This run uses the ASAP7 PDK with modified .lib files. The gates' delay, capacitance and power values were changed, so the results differ from those of the original ASAP7. The other PDK files (.lef, .gds, wire RC) are unchanged.

==> config.mk <==
export PLATFORM = asap7
export DESIGN_NAME = add_sub_serial_p_flat
export DESIGN_NICKNAME = d
export VERILOG_FILES = /design/src/rtl/add_sub_serial_p_if.sv /design/src/rtl/add_sub_serial_p.sv /design/src/flat_wrapper.sv
export SDC_FILE = /design/constraint.sdc
export NUM_CORES = 1
export LEC_CHECK = 0
export BUFFER_PORTS_ARGS = -buffer_cell BUFx2_ASAP7_75t_R
export CAP_MARGIN = 5
export CORE_MARGIN = 1
export CORE_UTILIZATION = 56
export CORNER = WC
export CTS_CLUSTER_DIAMETER = 40
export DETAILED_ROUTE_END_ITERATION = 7
export PLACE_DENSITY_LB_ADDON = 0.3
export SYNTH_ARGS = -nofsm -noshare
export SYNTH_HDL_FRONTEND = slang
export SYNTH_SLANG_ARGS = --single-unit
export WC_NLDM_LIB_FILES = /design/modified/asap7sc7p5t_AO_RVT_SS_nldm_211120.lib /design/modified/asap7sc7p5t_INVBUF_RVT_SS_nldm_220122.lib /design/modified/asap7sc7p5t_OA_RVT_SS_nldm_211120.lib /design/modified/asap7sc7p5t_SIMPLE_RVT_SS_nldm_211120.lib /design/modified/asap7sc7p5t_SEQ_RVT_SS_nldm_220123.lib
==> constraint.sdc <==
# times in ps, capacitances in fF
create_clock -name clk -period 315 [get_ports clk]
set_clock_uncertainty 20 [all_clocks]
set_input_delay 63 -clock clk [delete_from_list [all_inputs] [get_ports clk]]
set_output_delay 63 -clock clk [all_outputs]
set_load 1 [all_outputs]
==> src/rtl/add_sub_serial_p_if.sv <==
// add_sub_serial_p_if: start/mode/operand request and result/status bundle for add_sub_serial_p
interface add_sub_serial_p_if #(parameter int WIDTH = 8);
   logic en, sub, ready, done, cout, ovf;
   logic [WIDTH-1:0] a, b, out;
   modport master (output en, sub, a, b, input ready, done, out, cout, ovf);
   modport slave (input en, sub, a, b, output ready, done, out, cout, ovf);
endinterface

==> src/rtl/add_sub_serial_p.sv <==
// add_sub_serial_p: digit-serial adder/subtractor, DIGIT bits per clock, with carry/overflow flags and ready/done handshake
module add_sub_serial_p #(
   parameter int WIDTH = 8,
   parameter int DIGIT = 1
) (
   input logic clk,
   input logic rst,
   add_sub_serial_p_if.slave bus
);
   localparam int N = WIDTH / DIGIT;
   localparam int CW = N > 1 ? $clog2(N) : 1;
   if (WIDTH < 2 || DIGIT < 1 || WIDTH % DIGIT != 0) begin : g_bad
      $error("add_sub_serial_p: WIDTH must be >= 2 and a multiple of DIGIT");
   end
   typedef enum logic [1:0] {IDLE, ADD, DONE} state_t;
   state_t state, state_nxt;
   logic [WIDTH-1:0] a_reg, b_reg, out_r, out_nxt;
   logic [CW-1:0] count;
   logic [DIGIT:0] d;
   logic carry, cout_r, ovf_r, a_msb, b_msb, start, last;
   assign d = {1'b0, a_reg[DIGIT-1:0]} + {1'b0, b_reg[DIGIT-1:0]} + {{DIGIT{1'b0}}, carry};
   assign start = bus.en && state != ADD;
   assign last = state == ADD && count == CW'(N - 1);
   if (DIGIT == WIDTH) begin : g_one
      assign out_nxt = d[DIGIT-1:0];
   end else begin : g_shift
      assign out_nxt = {d[DIGIT-1:0], out_r[WIDTH-1:DIGIT]};
   end
   assign bus.ready = state != ADD;
   assign bus.done = state == DONE;
   assign bus.out = out_r;
   assign bus.cout = cout_r;
   assign bus.ovf = ovf_r;
   // state register
   always_ff @(posedge clk)
      state <= rst ? IDLE : state_nxt;
   // a new request wins in IDLE/DONE; the last digit retires ADD into DONE
   always_comb
      state_nxt = start ? ADD : last ? DONE : state;
   // capture operands on start, then consume one digit per ADD cycle
   always_ff @(posedge clk) begin
      if (rst) begin
         a_reg <= '0;
         b_reg <= '0;
         out_r <= '0;
         count <= '0;
         carry <= 1'b0;
         cout_r <= 1'b0;
         ovf_r <= 1'b0;
         a_msb <= 1'b0;
         b_msb <= 1'b0;
      end else if (start) begin
         a_reg <= bus.a;
         b_reg <= bus.sub ? ~bus.b : bus.b;
         carry <= bus.sub;
         out_r <= '0;
         count <= '0;
         cout_r <= 1'b0;
         ovf_r <= 1'b0;
         a_msb <= bus.a[WIDTH-1];
         b_msb <= bus.b[WIDTH-1] ^ bus.sub;
      end else if (state == ADD) begin
         out_r <= out_nxt;
         a_reg <= a_reg >> DIGIT;
         b_reg <= b_reg >> DIGIT;
         carry <= d[DIGIT];
         count <= count + 1'b1;
         if (last) begin
            cout_r <= d[DIGIT];
            ovf_r <= (a_msb == b_msb) && (d[DIGIT-1] != a_msb);
         end
      end
   end
endmodule
==> src/flat_wrapper.sv <==
// flat-port wrapper written by rule: the top's interface ports become plain ports
module add_sub_serial_p_flat 
#(
   parameter int WIDTH = 8,
   parameter int DIGIT = 1
)
  (clk, rst, bus_en, bus_sub, bus_a, bus_b, bus_ready, bus_done, bus_out, bus_cout, bus_ovf);
  add_sub_serial_p_if #(.WIDTH(WIDTH)) bus_i ();
  input logic clk;
  input logic rst;
  input wire logic [$bits(bus_i.en)-1:0] bus_en;
  input wire logic [$bits(bus_i.sub)-1:0] bus_sub;
  input wire logic [$bits(bus_i.a)-1:0] bus_a;
  input wire logic [$bits(bus_i.b)-1:0] bus_b;
  output wire logic [$bits(bus_i.ready)-1:0] bus_ready;
  output wire logic [$bits(bus_i.done)-1:0] bus_done;
  output wire logic [$bits(bus_i.out)-1:0] bus_out;
  output wire logic [$bits(bus_i.cout)-1:0] bus_cout;
  output wire logic [$bits(bus_i.ovf)-1:0] bus_ovf;
  assign bus_i.en = bus_en;
  assign bus_i.sub = bus_sub;
  assign bus_i.a = bus_a;
  assign bus_i.b = bus_b;
  assign bus_ready = bus_i.ready;
  assign bus_done = bus_i.done;
  assign bus_out = bus_i.out;
  assign bus_cout = bus_i.cout;
  assign bus_ovf = bus_i.ovf;
  add_sub_serial_p #(.WIDTH(WIDTH), .DIGIT(DIGIT)) u_core (.clk(clk), .rst(rst), .bus(bus_i));
endmodule
==> asap7_excerpts/config.mk <==
# From asap7/config.mk (excerpt)
# A value set with ?= is a default, which the design's own settings replace.
export DONT_USE_CELLS          = *x1p*_ASAP7* *xp*_ASAP7*
export DONT_USE_CELLS          += SDF* ICG*
export MIN_ROUTING_LAYER       ?= M2
export MIN_CLK_ROUTING_LAYER   ?= M4
export MAX_ROUTING_LAYER       ?= M7
==> asap7_excerpts/tech.lef <==
# From asap7/lef/asap7_tech_1x_201209.lef (excerpt)
LAYER M1
  TYPE ROUTING ;
  DIRECTION VERTICAL ;
  PITCH 0.036 ;
  WIDTH 0.018 ;
END M1
LAYER M2
  TYPE ROUTING ;
  DIRECTION HORIZONTAL ;
  WIDTH 0.018 ;
  PITCH 0.045 0.036 ;
END M2
LAYER M3
  TYPE ROUTING ;
  DIRECTION VERTICAL ;
  PITCH 0.036 ;
  WIDTH 0.018 ;
END M3
LAYER M4
  TYPE ROUTING ;
  DIRECTION HORIZONTAL ;
  PITCH 0.048 ;
  WIDTH 0.024 ;
END M4
LAYER M5
  TYPE ROUTING ;
  DIRECTION VERTICAL ;
  PITCH 0.048 ;
  WIDTH 0.024 ;
END M5
LAYER M6
  TYPE ROUTING ;
  DIRECTION HORIZONTAL ;
  PITCH 0.064 ;
  WIDTH 0.032 ;
END M6
LAYER M7
  TYPE ROUTING ;
  DIRECTION VERTICAL ;
  PITCH 0.064 ;
  WIDTH 0.032 ;
  TYPE ROUTING ;
  DIRECTION VERTICAL ;
END M7
# From asap7/lef/asap7sc7p5t_28_R_1x_220121a.lef (excerpt)
SITE asap7sc7p5t
  CLASS CORE ;
  SIZE 0.054 BY 0.270 ;
END asap7sc7p5t
==> asap7_excerpts/setRC.tcl <==
# From asap7/setRC.tcl (excerpt)
# Resistance in kohm and capacitance in fF, per um of wire. Final timing uses extracted values instead.
set_layer_rc -layer M2 -resistance 4.62311E-02 -capacitance 1.84542E-01
set_layer_rc -layer M3 -resistance 3.63251E-02 -capacitance 1.53955E-01
set_layer_rc -layer M4 -resistance 2.03083E-02 -capacitance 1.89434E-01
set_layer_rc -layer M5 -resistance 1.93005E-02 -capacitance 1.71593E-01
set_layer_rc -layer M6 -resistance 1.18619E-02 -capacitance 1.76146E-01
set_layer_rc -layer M7 -resistance 1.25311E-02 -capacitance 1.47030E-01
set_wire_rc -signal -resistance 3.23151E-02 -capacitance 1.73323E-01
set_wire_rc -clock -resistance 5.13971E-02 -capacitance 1.44549E-01
==> asap7_excerpts/modified/cells.lib <==
/* Modified .lib (not the original ASAP7 values) */
/* An excerpt, not the whole library; the values are the modified ones that the flow read. Cells:
   for some kinds of gate, the type with the most total area after synthesis of run 1. It also
   covers part of the worst setup path after layout of run 1. Delay tables are given for some arcs
   of that path, cut to the rows and columns near its slews and loads. The other tables are samples,
   cut to their first index points. All files have the units and conditions of the first. Other
   cells, attributes and tables are omitted. */
/* /design/modified/asap7sc7p5t_AO_RVT_SS_nldm_211120.lib (modified) */
library (asap7sc7p5t_AO_RVT_SS_nldm_211120) {
  delay_model : table_lookup;
  capacitive_load_unit (1,ff);
  leakage_power_unit : "1pW";
  time_unit : "1ps";
  voltage_unit : "1V";
  nom_voltage : 0.63;
  lu_table_template (delay_template_7x7_x1) {
    variable_1 : input_net_transition;
    variable_2 : total_output_net_capacitance;
  }
  cell (AOI211x1_ASAP7_75t_R) {
    area : 0.17496;
    leakage_power () {
      value : 913.675;
    }
    pin (Y) {
      direction : output;
      function : "(!A1 * !B * !C) + (!A2 * !B * !C)";
      timing () {
        related_pin : "A1";
        timing_sense : negative_unate;
        timing_type : combinational;
        cell_rise (delay_template_7x7_x1) {
          index_1 ("5, 10, 20");
          index_2 ("0.72, 1.44");
          values ( \
            "15.5156, 20.9329", \
            "16.6152, 22.0368", \
            "18.3628, 23.8183" \
          );
        }
      }
    }
    pin (A1) {
      direction : input;
      capacitance : 0.715087;
    }
    pin (A2) {
      direction : input;
      capacitance : 0.79229;
    }
    pin (B) {
      direction : input;
      capacitance : 0.770909;
    }
    pin (C) {
      direction : input;
      capacitance : 0.850144;
    }
  }
}
/* /design/modified/asap7sc7p5t_INVBUF_RVT_SS_nldm_220122.lib (modified) */
library (asap7sc7p5t_INVBUF_RVT_SS_nldm_211120) {
  lu_table_template (delay_template_7x7_x1) {
    variable_1 : input_net_transition;
    variable_2 : total_output_net_capacitance;
  }
  cell (BUFx3_ASAP7_75t_R) {
    area : 0.08748;
    leakage_power () {
      value : 1923.62;
    }
    pin (Y) {
      direction : output;
      function : "A";
    }
    pin (A) {
      direction : input;
      capacitance : 0.429026;
    }
  }
  cell (BUFx6f_ASAP7_75t_R) {
    area : 0.1458;
    pin (Y) {
      direction : output;
      function : "A";
      timing () {
        related_pin : "A";
        timing_sense : positive_unate;
        timing_type : combinational;
        cell_fall (delay_template_7x7_x1) {
          index_1 ("5, 10, 20");
          index_2 ("2.88, 5.76, 11.52");
          values ( \
            "21.7943, 24.9394, 30.1779", \
            "23.5523, 26.6381, 31.8309", \
            "26.7916, 29.939, 35.1894" \
          );
        }
      }
    }
    pin (A) {
      direction : input;
      capacitance : 0.817045;
    }
  }
  cell (INVx1_ASAP7_75t_R) {
    area : 0.04374;
    leakage_power () {
      value : 806.16;
    }
    pin (Y) {
      direction : output;
      function : "!A";
    }
    pin (A) {
      direction : input;
      capacitance : 0.555615;
    }
  }
  cell (INVx3_ASAP7_75t_R) {
    area : 0.0729;
    pin (Y) {
      direction : output;
      function : "!A";
      timing () {
        related_pin : "A";
        timing_sense : negative_unate;
        timing_type : combinational;
        cell_fall (delay_template_7x7_x1) {
          index_1 ("10, 20");
          index_2 ("1.44, 2.88");
          values ( \
            "6.10854, 7.76513", \
            "8.07905, 10.3586" \
          );
        }
      }
    }
    pin (A) {
      direction : input;
      capacitance : 1.57648;
    }
  }
}
/* /design/modified/asap7sc7p5t_OA_RVT_SS_nldm_211120.lib (modified) */
library (asap7sc7p5t_OA_RVT_SS_nldm_211120) {
  lu_table_template (delay_template_7x7_x1) {
    variable_1 : input_net_transition;
    variable_2 : total_output_net_capacitance;
  }
  power_lut_template (power_template_7x7_x1) {
    variable_1 : input_transition_time;
    variable_2 : total_output_net_capacitance;
  }
  cell (OA211x2_ASAP7_75t_R) {
    area : 0.11664;
    leakage_power () {
      value : 2289.61;
    }
    pin (Y) {
      direction : output;
      function : "(A1 * B * C) + (A2 * B * C)";
      timing () {
        related_pin : "A1";
        timing_sense : positive_unate;
        timing_type : combinational;
        cell_rise (delay_template_7x7_x1) {
          index_1 ("5, 10");
          index_2 ("1.44, 2.88");
          values ( \
            "34.4288, 40.3661", \
            "35.6915, 41.6142" \
          );
        }
      }
      internal_power () {
        related_pin : "C";
        when : "(!A1 * A2 * B)";
        rise_power (power_template_7x7_x1) {
          index_1 ("5, 10, 20");
          index_2 ("1.44, 2.88");
          values ( \
            "0.115363, 0.118386", \
            "0.114821, 0.117853", \
            "0.113866, 0.117138" \
          );
        }
      }
    }
    pin (A1) {
      direction : input;
      capacitance : 0.470619;
    }
    pin (A2) {
      direction : input;
      capacitance : 0.500659;
    }
    pin (B) {
      direction : input;
      capacitance : 0.37954;
    }
    pin (C) {
      direction : input;
      capacitance : 0.390162;
    }
  }
}
/* /design/modified/asap7sc7p5t_SIMPLE_RVT_SS_nldm_211120.lib (modified) */
library (asap7sc7p5t_SIMPLE_RVT_SS_nldm_211120) {
  lu_table_template (delay_template_7x7_x1) {
    variable_1 : input_net_transition;
    variable_2 : total_output_net_capacitance;
  }
  power_lut_template (power_template_7x7_x1) {
    variable_1 : input_transition_time;
    variable_2 : total_output_net_capacitance;
  }
  cell (AND2x4_ASAP7_75t_R) {
    area : 0.1458;
    pin (Y) {
      direction : output;
      function : "(A * B)";
      timing () {
        related_pin : "B";
        timing_sense : positive_unate;
        timing_type : combinational;
        cell_rise (delay_template_7x7_x1) {
          index_1 ("20, 40, 80");
          index_2 ("2.88, 5.76");
          values ( \
            "20.61, 24.2524", \
            "24.6145, 28.2498", \
            "30.3341, 34.0763" \
          );
        }
      }
    }
    pin (A) {
      direction : input;
      capacitance : 0.971869;
    }
    pin (B) {
      direction : input;
      capacitance : 0.93317;
    }
  }
  cell (AND3x1_ASAP7_75t_R) {
    area : 0.08748;
    leakage_power () {
      value : 1402.25;
    }
    pin (Y) {
      direction : output;
      function : "(A * B * C)";
    }
    pin (A) {
      direction : input;
      capacitance : 0.559641;
    }
    pin (B) {
      direction : input;
      capacitance : 0.521356;
    }
    pin (C) {
      direction : input;
      capacitance : 0.52055;
    }
  }
  cell (FAx1_ASAP7_75t_R) {
    area : 0.20412;
    leakage_power () {
      value : 2471.7;
    }
    pin (CON) {
      direction : output;
      function : "(!A * !B) + (!A * !CI) + (!B * !CI)";
      timing () {
        related_pin : "A";
        timing_sense : negative_unate;
        timing_type : combinational;
        cell_rise (delay_template_7x7_x1) {
          index_1 ("5, 10, 20");
          index_2 ("0.72, 1.44, 2.88");
          values ( \
            "21.7681, 28.7319, 42.5425", \
            "23.0396, 30.0248, 43.8685", \
            "25.2856, 32.2956, 46.1264" \
          );
        }
      }
    }
    pin (SN) {
      direction : output;
      function : "(A * B * !CI) + (A * !B * CI) + (!A * B * CI) + (!A * !B * !CI)";
    }
    pin (A) {
      direction : input;
      capacitance : 1.27788;
    }
    pin (B) {
      direction : input;
      capacitance : 1.39823;
    }
    pin (CI) {
      direction : input;
      capacitance : 1.06104;
    }
  }
  cell (NAND2x1_ASAP7_75t_R) {
    area : 0.08748;
    leakage_power () {
      value : 652.736;
    }
    pin (Y) {
      direction : output;
      function : "(!A) + (!B)";
      timing () {
        related_pin : "A";
        timing_sense : negative_unate;
        timing_type : combinational;
        cell_rise (delay_template_7x7_x1) {
          index_1 ("5, 10, 20");
          index_2 ("0.72, 1.44");
          values ( \
            "12.9827, 17.0994", \
            "14.4088, 18.5608", \
            "17.4771, 21.6039" \
          );
        }
      }
      internal_power () {
        related_pin : "B";
        rise_power (power_template_7x7_x1) {
          index_1 ("5, 10");
          index_2 ("0.72, 1.44");
          values ( \
            "0.125416, 0.129338", \
            "0.120265, 0.125177" \
          );
        }
      }
    }
    pin (A) {
      direction : input;
      capacitance : 0.906401;
    }
    pin (B) {
      direction : input;
      capacitance : 0.905955;
    }
  }
  cell (NOR2x1_ASAP7_75t_R) {
    area : 0.08748;
    leakage_power () {
      value : 1109.07;
    }
    pin (Y) {
      direction : output;
      function : "(!A * !B)";
      timing () {
        related_pin : "A";
        timing_sense : negative_unate;
        timing_type : combinational;
        cell_rise (delay_template_7x7_x1) {
          index_1 ("5, 10, 20");
          index_2 ("0.72, 1.44");
          values ( \
            "15.1997, 20.2683", \
            "16.9787, 22.0849", \
            "20.0584, 25.2028" \
          );
        }
      }
    }
    pin (A) {
      direction : input;
      capacitance : 0.808576;
    }
    pin (B) {
      direction : input;
      capacitance : 0.821862;
    }
  }
  cell (OR5x1_ASAP7_75t_R) {
    area : 0.11664;
    leakage_power () {
      value : 750.745;
    }
    pin (Y) {
      direction : output;
      function : "(A) + (B) + (C) + (D) + (E)";
      timing () {
        related_pin : "A";
        timing_sense : positive_unate;
        timing_type : combinational;
        cell_rise (delay_template_7x7_x1) {
          index_1 ("5, 10, 20");
          index_2 ("0.72, 1.44, 2.88");
          values ( \
            "23.9812, 29.1243, 38.7319", \
            "25.7965, 30.9443, 40.564", \
            "29.6154, 34.7376, 44.3618" \
          );
        }
      }
    }
    pin (A) {
      direction : input;
      capacitance : 0.458905;
    }
    pin (B) {
      direction : input;
      capacitance : 0.413002;
    }
    pin (C) {
      direction : input;
      capacitance : 0.411534;
    }
    pin (D) {
      direction : input;
      capacitance : 0.41275;
    }
    pin (E) {
      direction : input;
      capacitance : 0.448086;
    }
  }
  cell (XNOR2x2_ASAP7_75t_R) {
    area : 0.16038;
    leakage_power () {
      value : 2820.77;
    }
    pin (Y) {
      direction : output;
      function : "(A * B) + (!A * !B)";
      timing () {
        related_pin : "A";
        timing_sense : positive_unate;
        timing_type : combinational;
        when : "B";
        cell_rise (delay_template_7x7_x1) {
          index_1 ("5, 10");
          index_2 ("1.44, 2.88, 5.76");
          values ( \
            "33.5149, 39.7001, 50.3871", \
            "34.9058, 41.0932, 51.7812" \
          );
        }
      }
    }
    pin (A) {
      direction : input;
      capacitance : 0.703709;
    }
    pin (B) {
      direction : input;
      capacitance : 0.669857;
    }
  }
}
/* /design/modified/asap7sc7p5t_SEQ_RVT_SS_nldm_220123.lib (modified) */
library (asap7sc7p5t_SEQ_RVT_SS_nldm_220123) {
  lu_table_template (delay_template_7x7) {
    variable_1 : input_net_transition;
    variable_2 : total_output_net_capacitance;
  }
  power_lut_template (passive_power_template_7x1) {
    variable_1 : input_transition_time;
  }
  cell (DFFHQNx1_ASAP7_75t_R) {
    area : 0.2916;
    leakage_power () {
      value : 2077.84;
    }
    pin (QN) {
      direction : output;
      function : "IQN";
      timing () {
        related_pin : "CLK";
        timing_sense : non_unate;
        timing_type : rising_edge;
        cell_fall (delay_template_7x7) {
          index_1 ("10, 20, 40, 80");
          index_2 ("1.44, 2.88");
          values ( \
            "82.2225, 95.8371", \
            "85.9861, 99.5908", \
            "93.0868, 106.695", \
            "104.142, 117.745" \
          );
        }
      }
    }
    pin (CLK) {
      direction : input;
      capacitance : 0.326046;
      internal_power () {
        when : "(!D * !QN)";
        fall_power (passive_power_template_7x1) {
          index_1 ("5, 10, 20");
          values ( \
            "0.324937, 0.323423, 0.320473" \
          );
        }
      }
    }
    pin (D) {
      direction : input;
      capacitance : 0.38305;
    }
    ff (IQN,IQNN) {
      clocked_on : "CLK";
      next_state : "!D";
    }
  }
}
Results with the modified .lib:
==> Word level (Yosys, flattened, before mapping) <==
Index checks and enable logic that the tools add are counted.
{ "word_totals": {"register_bits": 34, "latchBits": 0, "ramBits": 0, "mem_bits_ro": 0, "input_bits": 20, "output_inout_bits": 12, "n_memories": 0} }
{ "classes": {"addsub": 3, "multipliers": 0, "div": 0, "n_lt_le_gt_ge": 0, "eq_ne": 6, "shifts": 0, "mux": 9, "n_bitwise": 2, "reduce_logical": 7} }
{ "ops": {"columns": ["cell", "n"], "rows": [
  ["2-to-1 mux 8 bit", 5],
  ["inverter 8 bit", 1],
  ["2-to-1 mux 1 bit", 4],
  ["nonzero test 2 bit", 2],
  ["adder 3 x 1 -> 3 bit (second input constant)", 1],
  ["== test 3 bit (second input constant)", 1],
  ["logical AND 1 bit", 3],
  ["adder 1 x 1 -> 2 bit", 1],
  ["adder 2 x 1 -> 2 bit", 1],
  ["== test 2 x 1 -> 1 bit (second input constant)", 1],
  ["== test 2 bit (second input constant)", 1],
  ["!= test 2 x 1 -> 1 bit (second input constant)", 1],
  ["AND reduction 2 bit", 1],
  ["OR reduction 2 bit", 1],
  ["== test 1 bit", 1],
  ["!= test 1 bit", 1],
  ["bitwise XOR 1 bit", 1]
]} }

==> Longest topological paths before layout <==
Gate-level depths: netlist of run 1.
{ "logic_depth": {"depth_word": 4, "depth_mapped": 7, "mapped_depth_nobuf": 6} }

==> Least setup slack after synthesis of run 1 <==
OpenSTA, ideal clock, no wires.
{ "synth_timing": {"kind": "flip-flop to flip-flop", "startpoint": "reg u_core.state[0]", "endpoint": "reg u_core.ovf_r, in the netlist u_core.bus.ovf", "setup_ps": 29.6, "arrival_ps": 248.5, "required_ps": 265.4, "setup_slack_ps": 17.0, "path_stages_with_launch": 5, "path_buffers": 1, "cell_sequence": "DFFHQNx1 -> OR5x1 -> BUFx3 -> NAND2x1 -> OA211x2"} }
{ "synth_between": {"elab_chain_len": 3, "word_cells_on_any_way": 6, "cone_classes": "2 x eq/ne; 4 x reduce/logical"} }
{ "synth_rtl": {"columns": ["item", "line_no", "text"], "rows": [
  ["from (decl)", "add_sub_serial_p.sv:16", "state_t state, state_nxt;"],
  ["from (signal assigned)", "add_sub_serial_p.sv:36", "state <= rst ? IDLE : state_nxt;"],
  ["== test 2 x 1 -> 1 bit / != test 2 x 1 -> 1 bit (equally long branches)", "add_sub_serial_p.sv:23, add_sub_serial_p.sv:62, add_sub_serial_p.sv:22", null],
  ["logical AND 1 bit (on tied branches)", "add_sub_serial_p.sv:23, add_sub_serial_p.sv:22", null],
  ["AND reduction 2 bit (no source line) / OR reduction 2 bit (equally long branches)", null, null],
  ["to (signal assigned)", "add_sub_serial_p.sv:70", "ovf_r <= (a_msb == b_msb) && (d[DIGIT-1] != a_msb);"],
  ["to (decl)", "add_sub_serial_p.sv:20", "logic carry, cout_r, ovf_r, a_msb, b_msb, start, last;"]
]} }
Parallel ways exist; a longest one is shown, timed or not.
A chain may end at the register's enable or synchronous reset.

==> Worst setup path in the final report of run 1 <==
{ "layout_timing": {"startpoint": "reg u_core.state[0]", "endpoint": "out bus_ready"} }
{ "layout_between": {"elab_chain_len": 1} }
{ "layout_rtl": {"columns": ["item", "line_no", "text"], "rows": [
  ["!= test 2 x 1 -> 1 bit", "add_sub_serial_p.sv:29", "assign bus.ready = state != ADD;"],
  ["to (decl)", "flat_wrapper.sv:15", "output wire logic [$bits(bus_i.ready)-1:0] bus_ready;"]
]} }
No other way between the ends.

==> Use of the excerpt's cells after synthesis of run 1 <==
{ "synth_cells_by_type": {"columns": ["cell", "n", "area_um2"], "rows": [
  ["DFFHQNx1", 34, 9.914],
  ["OA211x2", 27, 3.149],
  ["NAND2x1", 26, 2.274],
  ["AOI211x1", 8, 1.400],
  ["XNOR2x2", 7, 1.123],
  ["INVx1", 22, 0.962],
  ["BUFx3", 8, 0.700],
  ["NOR2x1", 6, 0.525],
  ["AND3x1", 5, 0.437],
  ["FAx1", 1, 0.204],
  ["AND2x4", 1, 0.146],
  ["BUFx6f", 1, 0.146],
  ["OR5x1", 1, 0.117],
  ["types not in the excerpt (11)", 36, 3.645],
  ["total", 183, 24.742]
]} }

==> Worst setup path after layout of run 1, arc by arc <==
Loads are pin plus wire capacitance. Wire resistance can move a delay away from a plain table lookup.
{ "layout_path_start": {"kind": "flip-flop to output port", "launch_clk_at_ps": 64.0} }
{ "layout_path_arcs": {"columns": ["cell", "arc", "edges", "input_wire_delay_ps", "in_slew_ps", "load_fF", "arc_delay_ps"], "rows": [
  ["DFFHQNx1", "CLK to QN", "rise to fall", 0.0, 39.6, 2.13, 99.4],
  ["INVx2", "A to Y", "fall to rise", 0.2, 50.0, 2.23, 17.7],
  ["AND2x4", "B to Y", "rise to rise", 0.3, 21.5, 2.78, 20.7],
  ["INVx3", "A to Y", "rise to fall", 0.3, 12.0, 1.77, 6.9],
  ["BUFx6f", "A to Y", "fall to fall", 0.1, 6.7, 4.28, 23.6],
  ["BUFx6f", "A to Y", "fall to fall", 0.9, 14.3, 1.14, 23.1]
]} }
{ "layout_capture": {"arrival_ps": 257.2, "required_ps": 232.0, "setup_slack_ps": -25.2} }

Results with the modified .lib:
==> results of run 1 <==
==> power breakdown <==
group | total (W) | leakage, nW | switching (W) | internal [W]
clock | 0.0000631 | 12.0 | 0.0000282 | 0.0000350
sequential | 0.0000828 | 61.0 | 0.00000390 | 0.0000789
combinational | 0.0000464 | 221 | 0.0000217 | 0.0000244
total | 0.000192 | 294 | 0.0000538 | 0.000138
==> layout by cell type, fill, tap and decap left out, types with 2 or more instances in the layout <==
master / count
AOI211x1: 8
OA211x2: 27
AND2x2: 3
BUFx6f: 20
INVx2: 3
AND2x4: 3
NOR2x1: 6
OA21x2: 3
BUFx2: 34
AND3x1: 5
XNOR2x2: 7
INVx1: 20
DFFHQNx1: 34
NAND2x1: 25
AO21x1: 15
XOR2x2: 2
==> synth_stat cells, drive strengths merged (3+ instances only) <==
| cell | instances |
|---|---|
| NAND2 | 26 |
| INV | 24 |
| OA21 | 3 |
| AO21 | 16 |
| OA211 | 27 |
| AOI211 | 8 |
| DFFHQN | 34 |
| XNOR2 | 7 |
| AND2 | 5 |
| BUF | 15 |
| AND3 | 5 |
| NOR2 | 6 |
==> worst max-delay path: stages, from the launching register on <==
cell	delay (ps)
DFFHQNx1	99
INVx2	18
AND2x4	21
INVx3	7
BUFx6f	24
BUFx6f	23
==> cells by family after synthesis <==
logic type / share of synthesized area, %
buffers and inverters: 11.1
flip-flops: 40.1
adder cells (fa/ha/maj): 0.825
AO/OA/AOI/OAI: 26.3
AND/OR/NAND/NOR: 15.9
XOR/XNOR: 5.83
==> layer usage <==
layer,wire length (µm),global-route usage (%)
M5,15,2.45
M6,0,0
M4,31,3.43
M7,0,0
M3,234,16.3
M2,160,14.8
==> final cells by class <==
type / instances / area, µm²
Timing Repair Buffer: 49 / 5.03
Clock inverter: 1 / 0.0583
Multi-Input combinational cell: 111 / 12.3
Fill cell: 205 / 11.9
Inverter: 24 / 1.15
Clock buffer: 7 / 0.919
Sequential cell: 34 / 9.91
Tap cell: 48 / 1.40
==> timing repair <==
item                                    CTS  global route
resized for setup                        11             2
endpoints found under the setup margin    3             5
pin swaps                                 2             2
setup buffers                             7             2
cloned                                    1             0
==> path summary, 6_finish.rpt <==
check                                      from              end  slack, ps
worst min-delay path                        rst  u_core.a_reg[5]          7
worst max register to register  u_core.state[0]  u_core.bus.cout        -11
worst min register to register  u_core.a_reg[6]  u_core.a_reg[5]         59
worst max-delay path            u_core.state[0]        bus_ready        -25
==> metrics by stage <==
stage | worst slack (ps) | util [%] | cell area (µm²) | total power, W
2_1_floorplan | 17.0 | - | 24.7 | 0.000120
3_3_place_gp | 11.4 | 66.1 | 28.2 | 0.000127
3_5_place_dp | 4.69 | 66.1 | 28.2 | 0.000128
4_1_cts | -22.8 | 71.3 | 30.5 | 0.000192
5_1_grt | -35.6 | 72.2 | 30.8 | 0.000198
6_report | -25.2 | 72.2 | 30.8 | 0.000192
==> metrics, run 1 <==
outcome finished, violations left; failing checks negative setup slack; min cycle time layout roughly 340 ps; Synth top area share between 40 and 50%; Hold Crit Depth 3; Pre-antenna DRT Iters 2; final wirelength about 440 µm; Layout area overhead 24.6%; Post-CTS Hold Buffers 0; NumNets Final ~250; H-tree depth 2; synthesized area 24.7 µm²; Post-Syn Instances approximately 180; Fmax achieved 2.94 GHz; Clock Sinks 34; main area contributors after synthesis DFFHQNx1 (40%), OA211x2 (13%), NAND2x1 (9.2%), AOI211x1 (5.7%), AO21x1 (5.3%); CP Max Fanout 5; YS warnings 1; n_diodes 0; IO buf count 31; Die Ht just under 9 µm; vias in the first global route 1721; die width 8.65 µm; drc violations 0; GRT overflow 0; max cap viols 0; max-slew violations 0; Slew HR 68.6%; largest net degree at the start of global routing 17; CTS Buf Count 5; Hold Path Class input port to flip-flop; depth of the worst register-to-register path 5; Initial DRC Count 46; Clock Latency Late Sink about 65 ps; routed vias 1722; Max VDD drop 2520 µV; placed cells 257; Top Ports 32; Cell variety after synth 24; DP HPWL 308 µm; setup TNS -59.0 ps; Syn Area/Cell 0.135 µm²; Worst-Margin Slew roughly 100 ps; Clock Tree Buf Depth 2; first-pass GRT wire length 743 µm; CTS root buffer BUFx2; Req. time, crit path between 200 and 250 ps; Worst-path clk slew 41 ps; Placeable Area 42.7 µm²; Final Hold Fails 0; post-synthesis register bit count 34; RD Place Congestion ~0.49; RSZ-0062 raised after global routing true; asr flop ratio synth 0%; Final Setup Violations 4; period utilisation layout 108%; Crit. End Element primary output; Total Die Area 74.8 µm²; CP Class flip-flop to primary output; Lkg Pwr 294 nW; gr usage total approximately 7.6%; Seq/Total Area, Yosys about two fifths; syn_nets 204; TritonCTS clock tree done; ratio of cells with drive above 1 in the final layout 47.8%; Worst EP arrival 257 ps; pwr dens roughly 6200 mW/mm²; CP startpoint kind flip-flop; ANT nets after route 0; ys flop type DFFHQNx1; routed len/inst ~1.6 µm; row count 24; WHS 6.88 ps; Non-Filler Instances 274; Synth area leader DFFHQNx1; Initial Util 58.0%; worst setup margin -25.2 ps; vias per inst approximately 6.3
(Power assumes the default switching activity.)
==> inputs of run 2 (changes only) <==
GPL_ROUTABILITY_DRIVEN = 0   (was not set)
GPL_TIMING_DRIVEN = 0   (was not set)
REMOVE_ABC_BUFFERS = 1   (was not set)
Results with the modified .lib:
==> run 2 against run 1 <==
The flow still finishes with violations (negative setup slack). Clock power down 25%. Total power down 8.4%. Wire length down 0.90%.
==> metrics, run 2 (synthesized netlist as in run 1, its figures left out) <==
Reg2Reg Capture Point u_core.bus.ovf (was u_core.bus.cout); crit path from u_core.state[1] (was u_core.state[0]); CP Class flip-flop to primary output (unchanged); Slew HR 40.2% (was 68.6%); depth of the worst register-to-register path 6 (was 5); placed cells 247 (was 257); n_diodes 0 (unchanged); Area after DPL 26.7 µm² (was 28.2 µm²); outcome finished, violations left (unchanged); Fmax achieved 3.00 GHz (was 2.94 GHz); period utilisation layout 106% (was 108%); vias per inst 6.33 (was 6.28); routed len/inst 1.63 µm (was 1.61 µm); Clock Latency Late Sink 64 ps (was 65 ps); IO buf count 31 (unchanged); Worst EP arrival 250 ps (was 257 ps); Lkg Pwr 281 nW (was 294 nW); Internal 0.000124 W (was 0.000138 W); ratio of cells with drive above 1 in the final layout 47.1% (was 47.8%); Final Setup Violations 4 (unchanged); Crit. End Element primary output (unchanged); Hold Path Class input port to flip-flop (unchanged); Combinational Power Share 26.2% (was 24.1%); Max stage delay on crit path 109 ps (was 99 ps); drc violations 0 (unchanged); Net Sw Power 0.0000521 W (was 0.0000538 W); Die Ht 8.65 µm (unchanged); routed vias 1703 (was 1722); max-slew violations 0 (unchanged); setup TNS -57.6 ps (was -59.0 ps); GRT overflow 0 (unchanged); Worst-Margin Slew 191 ps (was 100 ps); top sig layer M5 (unchanged); final wirelength 438 µm (was 442 µm); CP Max Fanout 3 (was 5); Clock Sinks 34 (unchanged); Clock power frac 26.8% (was 32.8%); # fillers 223 (was 205); failing checks negative setup slack (unchanged); CP startpoint kind flip-flop (unchanged); DR WL M4 29 µm (was 31 µm); DP HPWL 277 µm (was 308 µm); Pre-antenna DRT Iters 3 (was 2); RSZ-0062 raised after global routing true (unchanged); Placeable Area 42.7 µm² (unchanged); worst path cell trace BUFx6f > INVx3 > AND2x4 > BUFx6f (was INVx2 > AND2x4 > INVx3 > BUFx6f > BUFx6f); Final Hold Fails 0 (unchanged); H-tree depth 2 (unchanged); RR Startpoint u_core.state[1] (was u_core.state[0]); crit-path most repeated cell BUFx6f (unchanged); row count 24 (unchanged); largest net degree at the start of global routing 32 (was 17); Top Ports 32 (unchanged); CTS root buffer BUFx2 (unchanged); Sw Ratio 29.5% (was 28.0%); NumNets Final 241 (was 246); max cap viols 0 (unchanged); Crit-path slowest cell DFFHQNx2 (was DFFHQNx1); Initial Util 58.0% (unchanged); Initial DRC Count 22 (was 46); ANT nets after route 0 (unchanged); most common cell after layout, fill and taps aside BUFx2; Design Area, Final 30.0 µm² (was 30.8 µm²); worst setup margin -17.9 ps (was -25.2 ps); Req. time, crit path 232 ps (about the same); Layout area overhead 21.2% (was 24.6%); pwr dens 5880 mW/mm² (was 6240 mW/mm²); min cycle time layout 333 ps (was 340 ps); gr usage total 7.16% (was 7.64%); CP endpoint bus_done (was bus_ready); vias in the first global route 1649 (was 1721); Clock Tree Buf Depth 2 (unchanged); M2 WL 158 µm (was 160 µm); Total Die Area 74.8 µm² (unchanged); die width 8.65 µm (unchanged); TritonCTS clock tree done (unchanged); commonest cells after routing, fill and taps aside BUFx2 (34), DFFHQNx1 (33), OA211x2 (27) (was BUFx2 (34), DFFHQNx1 (34), OA211x2 (27)); first-pass GRT wire length 686 µm (was 743 µm); Max VDD drop 1440 µV (was 2520 µV); CTS Buf Count 5 (unchanged); DR WL M3 224 µm (was 234 µm); sequential share of power 47.0% (was 43.1%); Reg2Reg Setup Slack -17 ps (was -11 ps); Worst-path clk slew 37 ps (was 41 ps); Non-Filler Instances 269 (was 274)
## run 2: changes by cell type in the layout (fill, tap and decap cells not counted), sizes merged
cell and change:
BUF -5
## run 2: power by group through the flow
stage	Sequential, W	Clock (W)	Combinational (W)
final	0.0000829	0.0000472	0.0000462
after global routing	0.0000831	0.0000511	0.0000486
after CTS	0.0000829	0.0000477	0.0000430
after detailed placement	0.0000857	0	0.0000388
after global placement	0.0000855	0	0.0000378
after floorplan	0.0000852	0	0.0000286
## run 2: critical path: cells and delay by family (launching register included)
family	cells	cell delay, ps
buf+inv	3	61
flops	1	109
simple gates	1	16
## run 2: timing repair
item                       CTS  global route
hold endpoints to repair     0             0
gates cloned                 1             1
setup endpoints to repair   33            13
gates resized for setup     19             2
hold buffers                 0             0
pin swaps                    4             1
setup buffers                7             5
## run 2: how the worst min path moves through the flow
stage	start	end	slack, ps	cells past startpoint
2_1_floorplan	rst	u_core.state[0]	32	1
5_1_grt	rst	u_core.state[0]	1	2
6_report	rst	u_core.state[0]	5	2
4_1_cts	rst	u_core.state[0]	5	2
3_5_place_dp	u_core.a_reg[4]	u_core.a_reg[3]	60	1
3_3_place_gp	u_core.a_reg[2]	u_core.a_reg[1]	58	1
## run 2: layout make-up
class / instances / area [µm²] / share of cell area [%]
inverter: 24 / 1.25 / 4.18
multi-input combinational: 111 / 12.4 / 41.5
timing repair buffer: 43 / 4.16 / 13.9
tap: 48 / 1.40 / 4.67
sequential: 34 / 9.93 / 33.1
timing repair inverter: 1 / 0.0875 / 0.292
clock buffer: 8 / 0.714 / 2.38
## run 2: per-layer routing
metal  track usage (%)  vias to the layer above
M5                3.88                        0
M4                2.61                       31
M1                   -                      682
M3                13.8                       72
M2                14.7                      918
M6                   0                        0
M7                   0                        -
## run 2: metrics by stage
stage / power [W] / setup slack (ps) / hold WS [ps] / util [%]
2_1_floorplan: 0.000114 / -68.6 / 31.7 / -
3_3_place_gp: 0.000123 / -109 / 57.5 / 62.6
3_5_place_dp: 0.000125 / -110 / 59.6 / 62.6
4_1_cts: 0.000174 / -13.4 / 4.62 / 68.0
5_1_grt: 0.000183 / -26.9 / 1.23 / 70.2
6_report: 0.000176 / -17.9 / 4.65 / 70.2
==> inputs of run 3 (changes only) <==
SETUP_SLACK_MARGIN = 20.0   (was not set)
Results with the modified .lib:
==> run 3 against run 2 <==
The flow still finishes with violations (negative setup slack). Clock power about the same. Highest routed layer unchanged. Sequential cell count is the same. Core utilization is 0.48 points higher.
==> metrics, run 3 (synthesized netlist as in run 1, its figures left out) <==
vias in the first global route 1703 (was 1649); Worst Hold End u_core.state[0] (unchanged); RR Startpoint u_core.state[1] (unchanged); Final Hold Fails 0 (unchanged); min cycle time layout 330 ps (was 333 ps); drc violations 0 (unchanged); Layout area overhead 22.0% (was 21.2%); DP HPWL 277 µm (unchanged); Fmax achieved 3.03 GHz (was 3.00 GHz); CP startpoint kind flip-flop (unchanged); Initial Util 58.0% (unchanged); outcome finished, violations left (unchanged); Clock Latency Late Sink 63 ps (was 64 ps); failing checks negative setup slack (unchanged); Reg2Reg Capture Point u_core.bus.cout (was u_core.bus.ovf); Crit. End Element primary output (unchanged); CTS root buffer BUFx2 (unchanged); IO buf count 31 (unchanged); Hold Crit Depth 2 (unchanged); Initial DRC Count 22 (unchanged); Top Ports 32 (unchanged); depth of the worst register-to-register path 6 (unchanged); Clock Tree Buf Depth 2 (unchanged); period utilisation layout 105% (was 106%); Worst EP arrival 247 ps (was 250 ps); Worst-Margin Slew 191 ps (about the same); Pre-antenna DRT Iters 3 (unchanged); # fillers 218 (was 223); most common cell after layout, fill and taps aside BUFx2 (unchanged); final wirelength 440 µm (was 438 µm); first-pass GRT wire length 715 µm (was 686 µm); vias per inst 6.33 (about the same); Total Die Area 74.8 µm² (unchanged); sequential share of power 46.9% (was 47.0%); pwr dens 5850 mW/mm² (was 5880 mW/mm²); hold path startpoint rst (unchanged); post-layout util 70.7% (was 70.2%); TritonCTS clock tree done (unchanged); H-tree depth 2 (unchanged); Final Setup Violations 4 (unchanged); ANT nets after route 0 (unchanged); die width 8.65 µm (unchanged); Max VDD drop 1650 µV (was 1440 µV); routed len/inst 1.63 µm (about the same); row count 24 (unchanged); n_diodes 0 (unchanged); GRT overflow 0 (unchanged); CTS Buf Count 5 (unchanged); routed vias 1709 (was 1703); NumNets Final 242 (was 241); gr usage total 7.45% (was 7.16%); Clock Sinks 34 (unchanged); Die Ht 8.65 µm (unchanged); Worst-path clk slew 37 ps (about the same); RSZ-0062 raised after global routing true (unchanged); Slew HR 40.2% (about the same); ratio of cells with drive above 1 in the final layout 46.8% (was 47.1%); max-slew violations 0 (unchanged); Combinational Power Share 26.5% (was 26.2%); Post-CTS Hold Buffers 0 (unchanged); commonest cells after routing, fill and taps aside BUFx2 (34), DFFHQNx1 (33), OA211x2 (27) (unchanged); max cap viols 0 (unchanged); Reg2Reg Setup Slack -14 ps (was -17 ps); Clock power frac 26.6% (was 26.8%); CP Class flip-flop to primary output (unchanged); Sw Ratio 29.4% (was 29.5%); Placeable Area 42.7 µm² (unchanged); Lkg Pwr 285 nW (was 281 nW); Req. time, crit path 232 ps (about the same); Internal 0.000124 W (about the same); largest net degree at the start of global routing 32 (unchanged); setup TNS -42.7 ps (was -57.6 ps); worst setup margin -14.5 ps (was -17.9 ps); Hold Path Class input port to flip-flop (unchanged); Net Sw Power 0.0000520 W (was 0.0000521 W); CP Max Fanout 3 (unchanged)
run 3: cell types whose count changed in the layout (fill, tap and decap cells not counted):
cell / previous run / this run
BUFx12f: 0 / 1
NAND2x1: 25 / 26
NAND2x2: 1 / 0
run 3: power by group through the flow:
stage                     Combinational (W)  Clock (W)  Sequential [W]
after CTS                         0.0000451  0.0000477       0.0000829
after global routing              0.0000491  0.0000508       0.0000831
after floorplan                   0.0000286          0       0.0000852
after global placement            0.0000378          0       0.0000855
after detailed placement          0.0000388          0       0.0000857
final                             0.0000468  0.0000470       0.0000829
run 3: metal layers:
metal	wire length [µm]	GRT usage, %
M7	0	0
M2	153	14.6
M5	24	3.42
M6	0	0
M4	34	3.10
M3	228	15.2
run 3: how the worst max path moves through the flow:
stage,start,endpoint,slack [ps],cells past startpoint
after floorplan,u_core.state[1],u_core.b_reg[0],-69,4
after global placement,u_core.state[1],bus_ready,-109,3
after detailed placement,u_core.state[1],u_core.a_reg[1],-110,4
after CTS,u_core.state[1],bus_done,-13,4
after global routing,u_core.state[1],bus_done,-22,4
final,u_core.state[1],bus_done,-15,4
run 3: area by class of cell:
cell class	instances	area, µm²	area share (%)
clock buffers	8	0.714	2.37
inverters	24	1.25	4.15
multi-input cells	111	12.4	41.0
flip-flops and latches	34	9.93	32.9
well taps	48	1.40	4.64
repair buffers	44	4.42	14.6
repair inverters	1	0.0875	0.290
run 3: metrics by stage:
| step | power [W] | instances | setup slack, ps | instance area, µm² | hold slack, ps |
|---|---|---|---|---|---|
| after global routing | 0.000183 | 270 | -21.9 | 30.2 | 4.67 |
| final | 0.000177 | 270 | -14.5 | 30.2 | 7.29 |
| after floorplan | 0.000114 | 168 | -68.6 | 23.1 | 31.7 |
| after detailed placement | 0.000125 | 247 | -110 | 26.7 | 59.6 |
| after global placement | 0.000123 | 247 | -109 | 26.7 | 57.5 |
| after CTS | 0.000176 | 268 | -13.2 | 29.8 | 4.28 |
run 3: what timing repair did:
| action | in CTS | in global routing |
|---|---|---|
| setup endpoints to repair | 34 | 23 |
| pin swaps | 6 | 1 |
| cloned | 2 | 0 |
| gates resized for setup | 20 | 1 |
| setup buffers | 11 | 3 |
run 3: critical path, cell delays in order, from the launching register on:
cell and delay, ps:
DFFHQNx2 107, BUFx6f 34, INVx3 9, AND2x4 16
BUFx6f 18
